[src/rtl/mux2_rr_arbiter.sv]
// Two-requester round-robin arbiter feeding one registered output slot.
// Grants are combinational; the winning word is captured on the same edge.
module mux2_rr_arbiter #(
  parameter int WIDTH = 8
) (
  input  logic             clk,
  input  logic             rst,
  input  logic             req_a,
  input  logic [WIDTH-1:0] data_a,
  input  logic             req_b,
  input  logic [WIDTH-1:0] data_b,
  output logic             gnt_a,
  output logic             gnt_b,
  output logic             out_valid,
  input  logic             out_ready,
  output logic [WIDTH-1:0] out_data,
  output logic             sel,
  output logic [7:0]       xfer_count
);

  typedef enum logic [1:0] {
    IDLE   = 2'd0,
    HOLD_A = 2'd1,
    HOLD_B = 2'd2
  } state_t;

  state_t           state_p1;
  state_t           state_nxt;
  logic             load;
  logic             win_b;
  logic             grant;
  logic             prio_b_p1;
  logic [WIDTH-1:0] data_p1;
  logic             sel_p1;
  logic [7:0]       cnt_p1;

  // Arbitration and next-state decode
  always_comb begin
    state_nxt = state_p1;
    load      = (state_p1 == IDLE) || out_ready;
    // B wins when it is the only requester, or when both ask and B is owed the turn.
    win_b     = req_b && (!req_a || prio_b_p1);
    grant     = !rst && load && (req_a || req_b);
    gnt_a     = grant && !win_b;
    gnt_b     = grant && win_b;
    if (load) begin
      if (req_a || req_b) begin
        state_nxt = win_b ? HOLD_B : HOLD_A;
      end else begin
        state_nxt = IDLE;
      end
    end
  end

  // Output slot register; data and select persist after the slot empties
  always_ff @(posedge clk) begin
    if (rst) begin
      state_p1  <= IDLE;
      prio_b_p1 <= 1'b0;
      data_p1   <= '0;
      sel_p1    <= 1'b0;
      cnt_p1    <= 8'd0;
    end else begin
      state_p1 <= state_nxt;
      if (grant) begin
        data_p1   <= win_b ? data_b : data_a;
        sel_p1    <= win_b;
        prio_b_p1 <= !win_b;
      end
      if ((state_p1 != IDLE) && out_ready) begin
        cnt_p1 <= cnt_p1 + 8'd1;
      end
    end
  end

  assign out_valid  = (state_p1 != IDLE);
  assign out_data   = data_p1;
  assign sel        = sel_p1;
  assign xfer_count = cnt_p1;

endmodule

[config.mk]
export PLATFORM = asap7
export DESIGN_NAME = mux2_rr_arbiter
export DESIGN_NICKNAME = d
export VERILOG_FILES = /design/src/rtl/mux2_rr_arbiter.sv
export SDC_FILE = /design/constraint.sdc
export NUM_CORES = 1
export LEC_CHECK = 0
export BUFFER_PORTS_ARGS = -buffer_cell BUFx4_ASAP7_75t_R
export CAP_MARGIN = 30
export CORE_ASPECT_RATIO = 1.4
export CORE_MARGIN = 1.5
export CORE_UTILIZATION = 25
export CORNER = WC
export CTS_BUF_LIST = BUFx4_ASAP7_75t_R
export CTS_CLUSTER_DIAMETER = 15
export DETAILED_ROUTE_END_ITERATION = 8
export PLACE_DENSITY = 0.49
export SKIP_LAST_GASP = 1
export SLEW_MARGIN = 10
export SYNTH_ARGS = -nofsm -noshare
export SYNTH_HDL_FRONTEND = slang
export SYNTH_SLANG_ARGS = --single-unit
export TNS_END_PERCENT = 10
[constraint.sdc]
# times in ps, capacitances in fF
create_clock -name clk -period 330 [get_ports clk]
set_input_delay 33 -clock clk [delete_from_list [all_inputs] [get_ports clk]]
set_output_delay 33 -clock clk [all_outputs]
set_load 2 [all_outputs]
After elaboration in Yosys (flattened, before gate mapping). Index checks and enable logic that the tools add are counted.

Register bits after elaboration: 20. Output and inout port bits: 20. Logic and storage cells: 23.

Add/sub/neg operators: 1. Mux-type cells: 3. Reduce and logical (&&, ||, !) cells: 14.

Operators with widths (number): 8-bit by 1-bit adder with 8-bit output, second input constant (1); 8-bit two-way mux (1); 1-bit logical AND (6); 2-bit two-way mux (2); 1-bit zero test (3); 1-bit logical OR (3); 2-bit zero test (1); 2-bit nonzero test (1).

Depth between registers and ports, before layout. Gate-level depths: netlist (run 1).

Depth after elaboration: 5. Depth in mapped cells: 7. Gate-level depth less buffers: 4.

Least setup slack after synthesis (run 1). No wires, ideal clock.

Path type: register -> register. Start: register cnt_p1[2], in the netlist xfer_count[2]. End: register cnt_p1[7], in the netlist xfer_count[7]. Library setup time: 29.1 ps. Data arrival time: 303.2 ps. Required time: 300.9 ps. Slack: -2.4 ps. Stages on the path, launching flop included: 5. Buffers on the path: 0. Clock period less this slack: 332.4 ps. Cell sequence: DFFHQNx1 OR4x1 OR4x2 OAI21x1 AND3x2.

Cells in the longest elaborated chain, start to end: 1.

Ends and longest elaborated chain: start: declaration (line 35) `logic [7:0] cnt_p1;`; start signal: assignment (line 71) `cnt_p1 <= cnt_p1 + 8'd1;`; 8-bit by 1-bit adder with 8-bit output (line 71).

No other way between the ends. A chain may end at the register's enable or synchronous reset.

Final worst setup path (run 1).
Start: register state_p1[1]. End: output port gnt_a.

Cells in the longest elaborated chain, start to end: 5.

Ends and longest elaborated chain: start: declaration (line 27) `state_t state_p1;`; start signal: assignment (line 64) `state_p1 <= state_nxt;`; 2-bit zero test (line 40) `load = (state_p1 == IDLE) || out_ready;`; 1-bit logical OR (line 40); 1-bit logical AND (2 in series) (line 43) `grant = !rst && load && (req_a || req_b);`; 1-bit logical AND (line 44) `gnt_a = grant && !win_b;`; end: declaration (line 12) `output logic gnt_a,`.

No other way between the ends.

==> results of run 1 <==
## sequential cells by signal, summed over array words and instances (netlist names)
signal / cells
state_p1: 2
out_data: 8
sel: 1
xfer_count: 8
prio_b_p1: 1
## placed cells by master (no fill, tap or decap)
cell / n
BUFx2: 17
OR5x1: 1
OR4x2: 1
AO21x2: 1
AND2x2: 12
AND3x2: 2
BUFx6f: 2
XNOR2x2: 2
NAND2x1: 9
DFFHQNx1: 20
INVx3: 1
INVx1: 21
OA211x2: 8
BUFx3: 1
XNOR2x1: 1
BUFx4: 42
AOI21x1: 4
OR3x1: 4
NOR2x1: 4
AO21x1: 11
AND3x1: 3
NOR2x2: 1
OAI21x1: 4
OR2x2: 3
OR4x1: 1
## power groups by stage
| stage | Combinational (mW) | Sequential (mW) | Clock (mW) |
|---|---|---|---|
| floorplan | 0.0241 | 0.0664 | 0 |
| global placement | 0.0350 | 0.0666 | 0 |
| detailed placement | 0.0351 | 0.0666 | 0 |
| CTS | 0.0380 | 0.0641 | 0.0331 |
| global route | 0.0398 | 0.0643 | 0.0348 |
| finish | 0.0377 | 0.0641 | 0.0326 |
## kinds of logic after synthesis
| logic type | share of synthesized area, % |
|---|---|
| AOI/OAI and AO/OA | 19.4 |
| DFF | 38.6 |
| and+or+nand+nor | 24.8 |
| xor gates and xnor gates | 3.28 |
| buffers and inverters | 14.0 |
## metal layers
metal / track usage, % / share of wire (%)
M2: 6.96 / 39
M7: 0 / 0
M3: 6.71 / 45
M4: 2.49 / 12
M5: 1.07 / 4.1
M6: 0 / 0
## how the worst max path moves through the flow
stage / startpoint / endpoint / slack [ps] / cells past startpoint
detailed placement: state_p1[1] / xfer_count[3] / 6 / 4
finish: state_p1[1] / gnt_a / -20 / 5
global placement: state_p1[1] / xfer_count[3] / 10 / 4
global route: state_p1[1] / gnt_a / -31 / 5
floorplan: state_p1[0] / out_data[0] / 0.2 / 7
CTS: state_p1[0] / gnt_a / -21 / 5
## layout make-up
class | instances | area share, %
repair buffers | 59 | 25.7
well taps | 66 | 8.82
flip-flops and latches | 20 | 26.7
multi-input cells | 72 | 32.9
clock buffers | 3 | 1.40
inverters | 21 | 4.21
clock inverters | 1 | 0.334
## stage by stage
stage | util, % | hold slack (ps) | worst slack [ps] | cell area [um^2]
detailed placement | 35.6 | 69.2 | 5.53 | 20.7
finish | 37.5 | 6.83 | -20.3 | 21.8
global placement | 35.6 | 69.3 | 9.82 | 20.7
global route | 37.5 | 7.90 | -30.7 | 21.8
floorplan | - | 49.8 | 0.208 | 15.1
CTS | 37.4 | 6.59 | -21.4 | 21.8
## worst min-delay path, delay by kind of cell
kind	cells	cell delay, ps
buffers and inverters	2	57
AO/OA/AOI/OAI	1	14
## what timing repair did
| item | in CTS | in global routing |
|---|---|---|
| gates resized for setup | 3 | 0 |
| pin swaps | 4 | 2 |
| gates cloned | 0 | 0 |
| setup endpoints to repair | 2 | 16 |
| hold endpoints to repair | 2 | 0 |
| setup buffers | 7 | 1 |
| hold buffers | 1 | 0 |
==> flow_metrics.tcl, run 1 <==
set metrics [dict create \
    p_per_area_mw_per_mm2 6160 \
    synth_area_leaders "DFFHQNx1 (39%), AND2x2 (6.9%), AO21x1 (6.4%), OA211x2 (6.2%), INVx1 (6.1%)" \
    finalClockSkew_ps 2.15 \
    fp.dieW_um 9.57 \
    yosysMostFrequentCell "INVx1" \
    period_minus_slack_ps 350 \
    grt_max_degree 17 \
    synth_warnings 1 \
    ys_ff_latch 20 \
    ant_nets 0 \
    synth.avg_cell_area_um2 0.121 \
    rsz0062_at_grt "true" \
    yosysUniqueCellTypes 23 \
    finalPower_mw 0.134 \
    crit_top_cell "BUFx6f" \
    viasPerCell 4.74 \
    dr.pass1.iters 3 \
    crit_path_start_kind "register" \
    maxSlewViolCount 0 \
    place_inst 229 \
    worst_r2r_path_depth 5 \
    tightest_slew_ps 76.4 \
    r2r_slack_ps -16 \
    worstHoldPathCells 3 \
    clock-root-buffer "BUFx4" \
    status "finished, violations left" \
    fp-row-count 33 \
    io_pins 41 \
    fin_ws_ps -20.3 \
    wl_m4_um 38 \
    crit_path_max_fanout 2 \
    multi_input_comb_area_um2 7.17 \
    synth_area_um2 15.1 \
    p_leak_nw 302 \
    switching_share_pct 27.1 \
    cts.clk_slew.worst_paths_ps 35 \
    route.vias.total 1146 \
    tritoncts "built" \
    ys_top_cells_by_count "INVx1 (21), DFFHQNx1 (20), AND2x2 (12)" \
    synthArstFlopShare_pct 0 \
    critical_path.top_delay_family "flip-flops" \
    drive_gt1_share_pct 52.8 \
    worstPathArrival_ps 317 \
    wl_m3_um 144 \
    routed_wl_um 319 \
    wl_per_cell_um 1.32 \
    synth_nets 146 \
    synth_cells 125 \
    coreArea_um2 58.2 \
    die-area_um2 117 \
    cts_max_level 1 \
    grt_usage_pct 3.51 \
    relSlewSlack_pct 76.1 \
    path_class "reg2out" \
    grt_pass1_vias 1189 \
    initial_utilization_pct 26.0 \
    cts_made_buffers 3 \
    nets 198 \
    finalNonFillerCells 242 \
    antennaDiodeCount 0 \
    hold_class "in2reg" \
    dp_hpwl_um 271 \
    ir_worst_vdd_mv 1.21 \
    routabilityCongestion 0.525 \
    drt_iter0_drc 29 \
    crit_buf_inv 2 \
    grt_pass1_wl_um 536 \
    cp_slowest_cell "DFFHQNx1" \
    finalSetupTns_ps -146 \
    p_int_mw 0.0976 \
    clockBufferDepth 2 \
    clock-sinks 20 \
    seq_power_share_pct 47.7 \
    timing.rr.start "state_p1[1]" \
    pwr-share-clk_pct 24.2 \
    hold-path-endpoint "state_p1[1]" \
    grt-ovfl-total 0 \
    ys.flop_type "DFFHQNx1" \
    critPathCaptureType "output pin" \
    insertion_delay_ps 74 \
    ys_seq_area_share_pct 38.6 \
    area_growth_pct 44.4 \
    finalSetupViolations 15 \
    wl_m2_um 123 \
    worstReg2RegEnd "xfer_count[3]" \
    crit_required_ps 297 \
    crit_chain "AOI21x1, OR3x1, BUFx6f, NOR2x2, BUFx6f" \
    pwr-share-comb_pct 28.1 \
    nFillCells 301 \
    portBuffers 40 \
    synth_top_area_share_pct 38.6 \
    drv_cap 0 \
    min_from "rst" \
    slowest_delay_ps 88 \
    regArea_um2 5.83 \
    violations "setup timing" \
    switching_power_mw 0.0365 \
    fin_crit_sh_pct 106 \
    die_h_um 12.2 \
    drc 0 \
    fmax_ghz 2.85 \
    synth_top_cell_by_area "DFFHQNx1" \
    hold_viol_final 0 \
]
(Power assumes the default switching activity.)
==> inputs of run 2 (changes only) <==
--- a/config.mk
+++ b/config.mk
@@ -7,14 +7,14 @@
 export LEC_CHECK = 0
 export BUFFER_PORTS_ARGS = -buffer_cell BUFx4_ASAP7_75t_R
 export CAP_MARGIN = 30
-export CORE_ASPECT_RATIO = 1.4
+export CORE_ASPECT_RATIO = 0.8
 export CORE_MARGIN = 1.5
-export CORE_UTILIZATION = 25
+export CORE_UTILIZATION = 45
 export CORNER = WC
 export CTS_BUF_LIST = BUFx4_ASAP7_75t_R
 export CTS_CLUSTER_DIAMETER = 15
 export DETAILED_ROUTE_END_ITERATION = 8
-export PLACE_DENSITY = 0.49
+export PLACE_DENSITY = 0.77
 export SKIP_LAST_GASP = 1
 export SLEW_MARGIN = 10
 export SYNTH_ARGS = -nofsm -noshare
==> flow_metrics.tcl, run 2 (synthesis gave the netlist of run 1 again) <==
set metrics [dict create \
    relSlewSlack_pct 75.2 \
    portBuffers 40 \
    whs_ps 4.77 \
    wl_per_cell_um 1.40 \
    ant_nets 0 \
    nets 194 \
    crit_required_ps 387 \
    clock-sinks 20 \
    viasPerCell 5.60 \
    period_minus_slack_ps 341 \
    maxSlewViolCount 0 \
    placed_area_um2 19.8 \
    wl_m3_um 131 \
    worstPathArrival_ps 398 \
    routed_wl_um 292 \
    status "finished, violations left" \
    grt_pass1_vias 1111 \
    antennaDiodeCount 0 \
    violations "setup timing" \
    finalSetupViolations 11 \
    hold_class "in2reg" \
    clock-root-buffer "BUFx4" \
    mostFrequentLayoutCell "BUFx4" \
    insertion_delay_ps 75 \
    finalInstanceArea_um2 20.7 \
    cts_made_buffers 3 \
    dr.pass1.iters 3 \
    rsz0062_at_grt "true" \
    mostFrequentLayoutCells "BUFx4 (42), INVx1 (21), DFFHQNx1 (20), BUFx2 (12)" \
    cts_max_level 1 \
    fp-row-count 18 \
    route.vias.total 1165 \
    crit_path_max_fanout 4 \
    drt_iter0_drc 4 \
    tightest_slew_ps 79.5 \
    ir_worst_vdd_mv 2.28 \
    coreArea_um2 31.2 \
    place_ws_ps 4.03 \
    crit_path_start_kind "register" \
    io_pins 41 \
    finalClockSkew_ps 3.86 \
    initial_utilization_pct 48.4 \
    fin_ws_ps -10.8 \
    grt_pass1_wl_um 478 \
    grt-ovfl-total 0 \
    critPathCaptureType "register" \
    grt_usage_pct 4.79 \
    fp.dieW_um 9.48 \
    wl_m2_um 107 \
    utilization_pct 66.2 \
    die_h_um 8.18 \
    hold_viol_final 0 \
    tritoncts "built" \
    path_class "reg2reg" \
    wl_m4_um 21 \
    dp_hpwl_um 238 \
    drv_cap 0 \
    grt_max_degree 19 \
    fin_crit_sh_pct 103 \
    clockBufferDepth 2 \
    die-area_um2 77.6 \
    drive_gt1_share_pct 51.7 \
    drc 0 \
    p_leak_nw 299 \
    fmax_ghz 2.93 \
    routabilityCongestion 0.498 \
    area_growth_pct 36.6 \
    p_per_area_mw_per_mm2 6380 \
    cts.clk_slew.worst_paths_ps 34 \
]
==> run 2: final timing paths <==
kind	start	end	slack, ps	depth (start not counted)
worst max-delay path	state_p1[1]	xfer_count[3]	-11	5
worst min-delay path	out_ready	state_p1[1]	5	3
worst max register to register	state_p1[1]	xfer_count[3]	-11	5
worst min register to register	sel	sel	104	3
==> run 2: cell type report <==
| type | count | area [um^2] |
|---|---|---|
| fillers | 184 | 10.6 |
| multi-input cells | 72 | 7.23 |
| flip-flops and latches | 20 | 5.83 |
| repair buffers | 55 | 5.26 |
| well taps | 36 | 1.05 |
| inverters | 21 | 0.919 |
| clock buffers | 3 | 0.306 |
| clock inverters | 1 | 0.0583 |
==> run 2: critical path, stage by stage, from the launching register on <==
cell and delay [ps]:
DFFHQNx1 91, BUFx3 39, AND2x4 29, OR5x1 85, XNOR2x2 50, AND2x2 28
==> run 2: where the power goes <==
group,internal (mW),switching (mW)
Clock,0.0135,0.0175
Combinational,0.0216,0.0150
Sequential,0.0616,0.00241
Total,0.0967,0.0349
==> run 2: layer usage <==
layer | vias up | part of all wire (%) | global-route usage, %
M7 | - | 0 | 0
M6 | 0 | 0 | 0
M5 | 0 | 11 | 3.15
M4 | 30 | 7.2 | 2.16
M3 | 64 | 45 | 8.48
M2 | 584 | 37 | 9.98
M1 | 487 | - | -
==> run 2: repair_timing <==
item | CTS | global route
hold buffers | 1 | 0
setup buffers | 6 | 0
setup endpoints to repair | 2 | 15
endpoints found under the hold margin | 2 | 0
resized for setup | 3 | 3
pin swaps | 4 | 6
==> run 2: metrics by stage <==
step                setup TNS [ps]  power, mW  cells
floorplan                        0     0.0905    125
global placement                 0      0.101    198
detailed placement               0      0.101    198
CTS                           -135      0.132    209
global route                  -172      0.136    208
finish                       -36.2      0.132    208
==> inputs of run 3 (changes only) <==
--- a/config.mk
+++ b/config.mk
@@ -6,7 +6,6 @@
 export NUM_CORES = 1
 export LEC_CHECK = 0
 export BUFFER_PORTS_ARGS = -buffer_cell BUFx4_ASAP7_75t_R
-export CAP_MARGIN = 30
 export CORE_ASPECT_RATIO = 0.8
 export CORE_MARGIN = 1.5
 export CORE_UTILIZATION = 45
==> constraint.sdc (replaced) <==
# times in ps, capacitances in fF
create_clock -name clk -period 330 [get_ports clk]
set_input_delay 66 -clock clk [delete_from_list [all_inputs] [get_ports clk]]
set_output_delay 66 -clock clk [all_outputs]
set_load 2 [all_outputs]
==> flow_metrics.tcl, run 3 (synthesis gave the netlist of run 1 again) <==
set metrics [dict create \
    fin_crit_sh_pct 112 \
    coreArea_um2 31.2 \
    switching_power_mw 0.0361 \
    wl_per_cell_um 1.51 \
    grt_pass1_wl_um 519 \
    drive_gt1_share_pct 52.6 \
    finalPower_mw 0.134 \
    worstPathArrival_ps 304 \
    mostFrequentLayoutCell "BUFx4" \
    area_growth_pct 38.6 \
    crit_path_start_kind "register" \
    relSlewSlack_pct 79.9 \
    pwr-share-clk_pct 24.0 \
    dr.pass1.iters 2 \
    violations "setup timing" \
    nets 197 \
    crit_path_max_fanout 3 \
    crit_required_ps 264 \
    mostFrequentLayoutCells "BUFx4 (42), INVx1 (21), DFFHQNx1 (20), BUFx2 (15), AND2x2 (12)" \
    die_h_um 8.18 \
    hold_viol_final 0 \
    maxSlewViolCount 0 \
    tritoncts "built" \
    grt-ovfl-total 0 \
    grt_usage_pct 5.23 \
    fin_ws_ps -40.0 \
    drv_cap 0 \
    dp_hpwl_um 267 \
    use_m2_pct 9.86 \
    initial_utilization_pct 48.4 \
    clockBufferDepth 2 \
    fmax_ghz 2.70 \
    finalSetupViolations 12 \
    path_class "reg2out" \
    hold-path-endpoint "state_p1[1]" \
    p_per_area_mw_per_mm2 6400 \
    finalNonFillerCells 211 \
    ant_nets 0 \
    grtUsagem3_pct 10.6 \
    grt_max_degree 18 \
    antennaDiodeCount 0 \
    viasPerCell 5.49 \
    drc 0 \
    min_from "out_ready" \
    insertion_delay_ps 75 \
    cts.clk_slew.worst_paths_ps 36 \
    worstReg2RegEnd "out_data[7]" \
    fp-row-count 18 \
    routed_wl_um 318 \
    period_minus_slack_ps 370 \
    routabilityCongestion 0.501 \
    clock-root-buffer "BUFx4" \
    cts_max_level 1 \
    worst_r2r_path_depth 6 \
    grt_pass1_vias 1196 \
    hold_class "in2reg" \
    slowest_delay_ps 96 \
    route.vias.total 1159 \
    p_int_mw 0.0976 \
    fp.dieW_um 9.48 \
    pwr-share-comb_pct 28.1 \
    drt_iter0_drc 20 \
    ir_worst_vdd_mv 2.19 \
    cp_slowest_cell "DFFHQNx1" \
    r2r_slack_ps -23 \
    status "finished, violations left" \
    tightest_slew_ps 64.4 \
    p_leak_nw 304 \
    io_pins 41 \
    die-area_um2 77.6 \
    timing.rr.start "state_p1[0]" \
    clock-sinks 20 \
    portBuffers 40 \
    crit_chain "AOI21x1, OR3x1, NOR2x2, BUFx6f" \
    place_inst 202 \
    critPathCaptureType "output pin" \
    worstHoldPathCells 3 \
    cts_made_buffers 3 \
    seq_power_share_pct 47.9 \
    finalSetupTns_ps -238 \
    busiest_layer "M3" \
    m4_usage_pct 2.22 \
    finalClockSkew_ps 4.12 \
    switching_share_pct 26.9 \
    rsz0062_at_grt "true" \
]
run 3: repair_timing:
action / in CTS / in global routing
pin swaps: 2 / 2
setup buffers: 4 / 1
endpoints found under the setup margin: 6 / 16
cloned: 0 / 0
gates resized for setup: 2 / 0
hold buffers: 0 / 0
run 3: how the worst max path moves through the flow:
stage / startpoint / endpoint / slack (ps) / cells after the start
final: state_p1[0] / gnt_a / -40 / 4
after detailed placement: out_ready / out_data[7] / -4 / 6
after floorplan: state_p1[0] / out_data[0] / 0.2 / 7
after CTS: state_p1[0] / gnt_a / -46 / 4
after global placement: out_ready / out_data[7] / 3 / 6
after global routing: state_p1[0] / gnt_a / -52 / 4
run 3: final cells by class:
cell class                      instances  area, um^2
Clock buffer                            3       0.306
Clock inverter                          1      0.0729
Sequential cell                        20        5.83
Timing Repair Buffer                   58        5.60
Inverter                               21       0.919
Multi-Input combinational cell         72        7.17
Tap cell                               36        1.05
Fill cell                             169        10.3
run 3: routing by layer:
layer  routed length, um  vias up  share of wire, %
M4                    22       30               6.9
M5                    33        0                10
M1                     -      491                 -
M7                     0        -                 0
M2                   115      578                36
M6                     0        0                 0
M3                   147       60                46
run 3: power groups by stage:
stage,Clock (mW),Combinational [mW],Sequential (mW)
after floorplan,0,0.0241,0.0664
after global routing,0.0344,0.0395,0.0644
after detailed placement,0,0.0358,0.0666
final,0.0321,0.0377,0.0642
after CTS,0.0327,0.0378,0.0642
after global placement,0,0.0352,0.0666
run 3: critical path: cells and delay by family, from the launching register on:
kind                   cells  cell delay [ps]
DFF                        1               96
buffers and inverters      1               28
and+or+nand+nor            2               82
AOI/OAI and AO/OA          1               23
run 3: per-stage QoR:
| step | hold slack [ps] | setup WS (ps) | cell area, um^2 | util [%] |
|---|---|---|---|---|
| after CTS | 37.7 | -45.5 | 20.9 | 66.9 |
| after global placement | 104 | 2.61 | 20.1 | 64.5 |
| after floorplan | 82.8 | 0.208 | 15.1 | - |
| final | 38.0 | -40.0 | 21.0 | 67.1 |
| after detailed placement | 103 | -3.67 | 20.1 | 64.5 |
| after global routing | 37.2 | -52.0 | 21.0 | 67.1 |
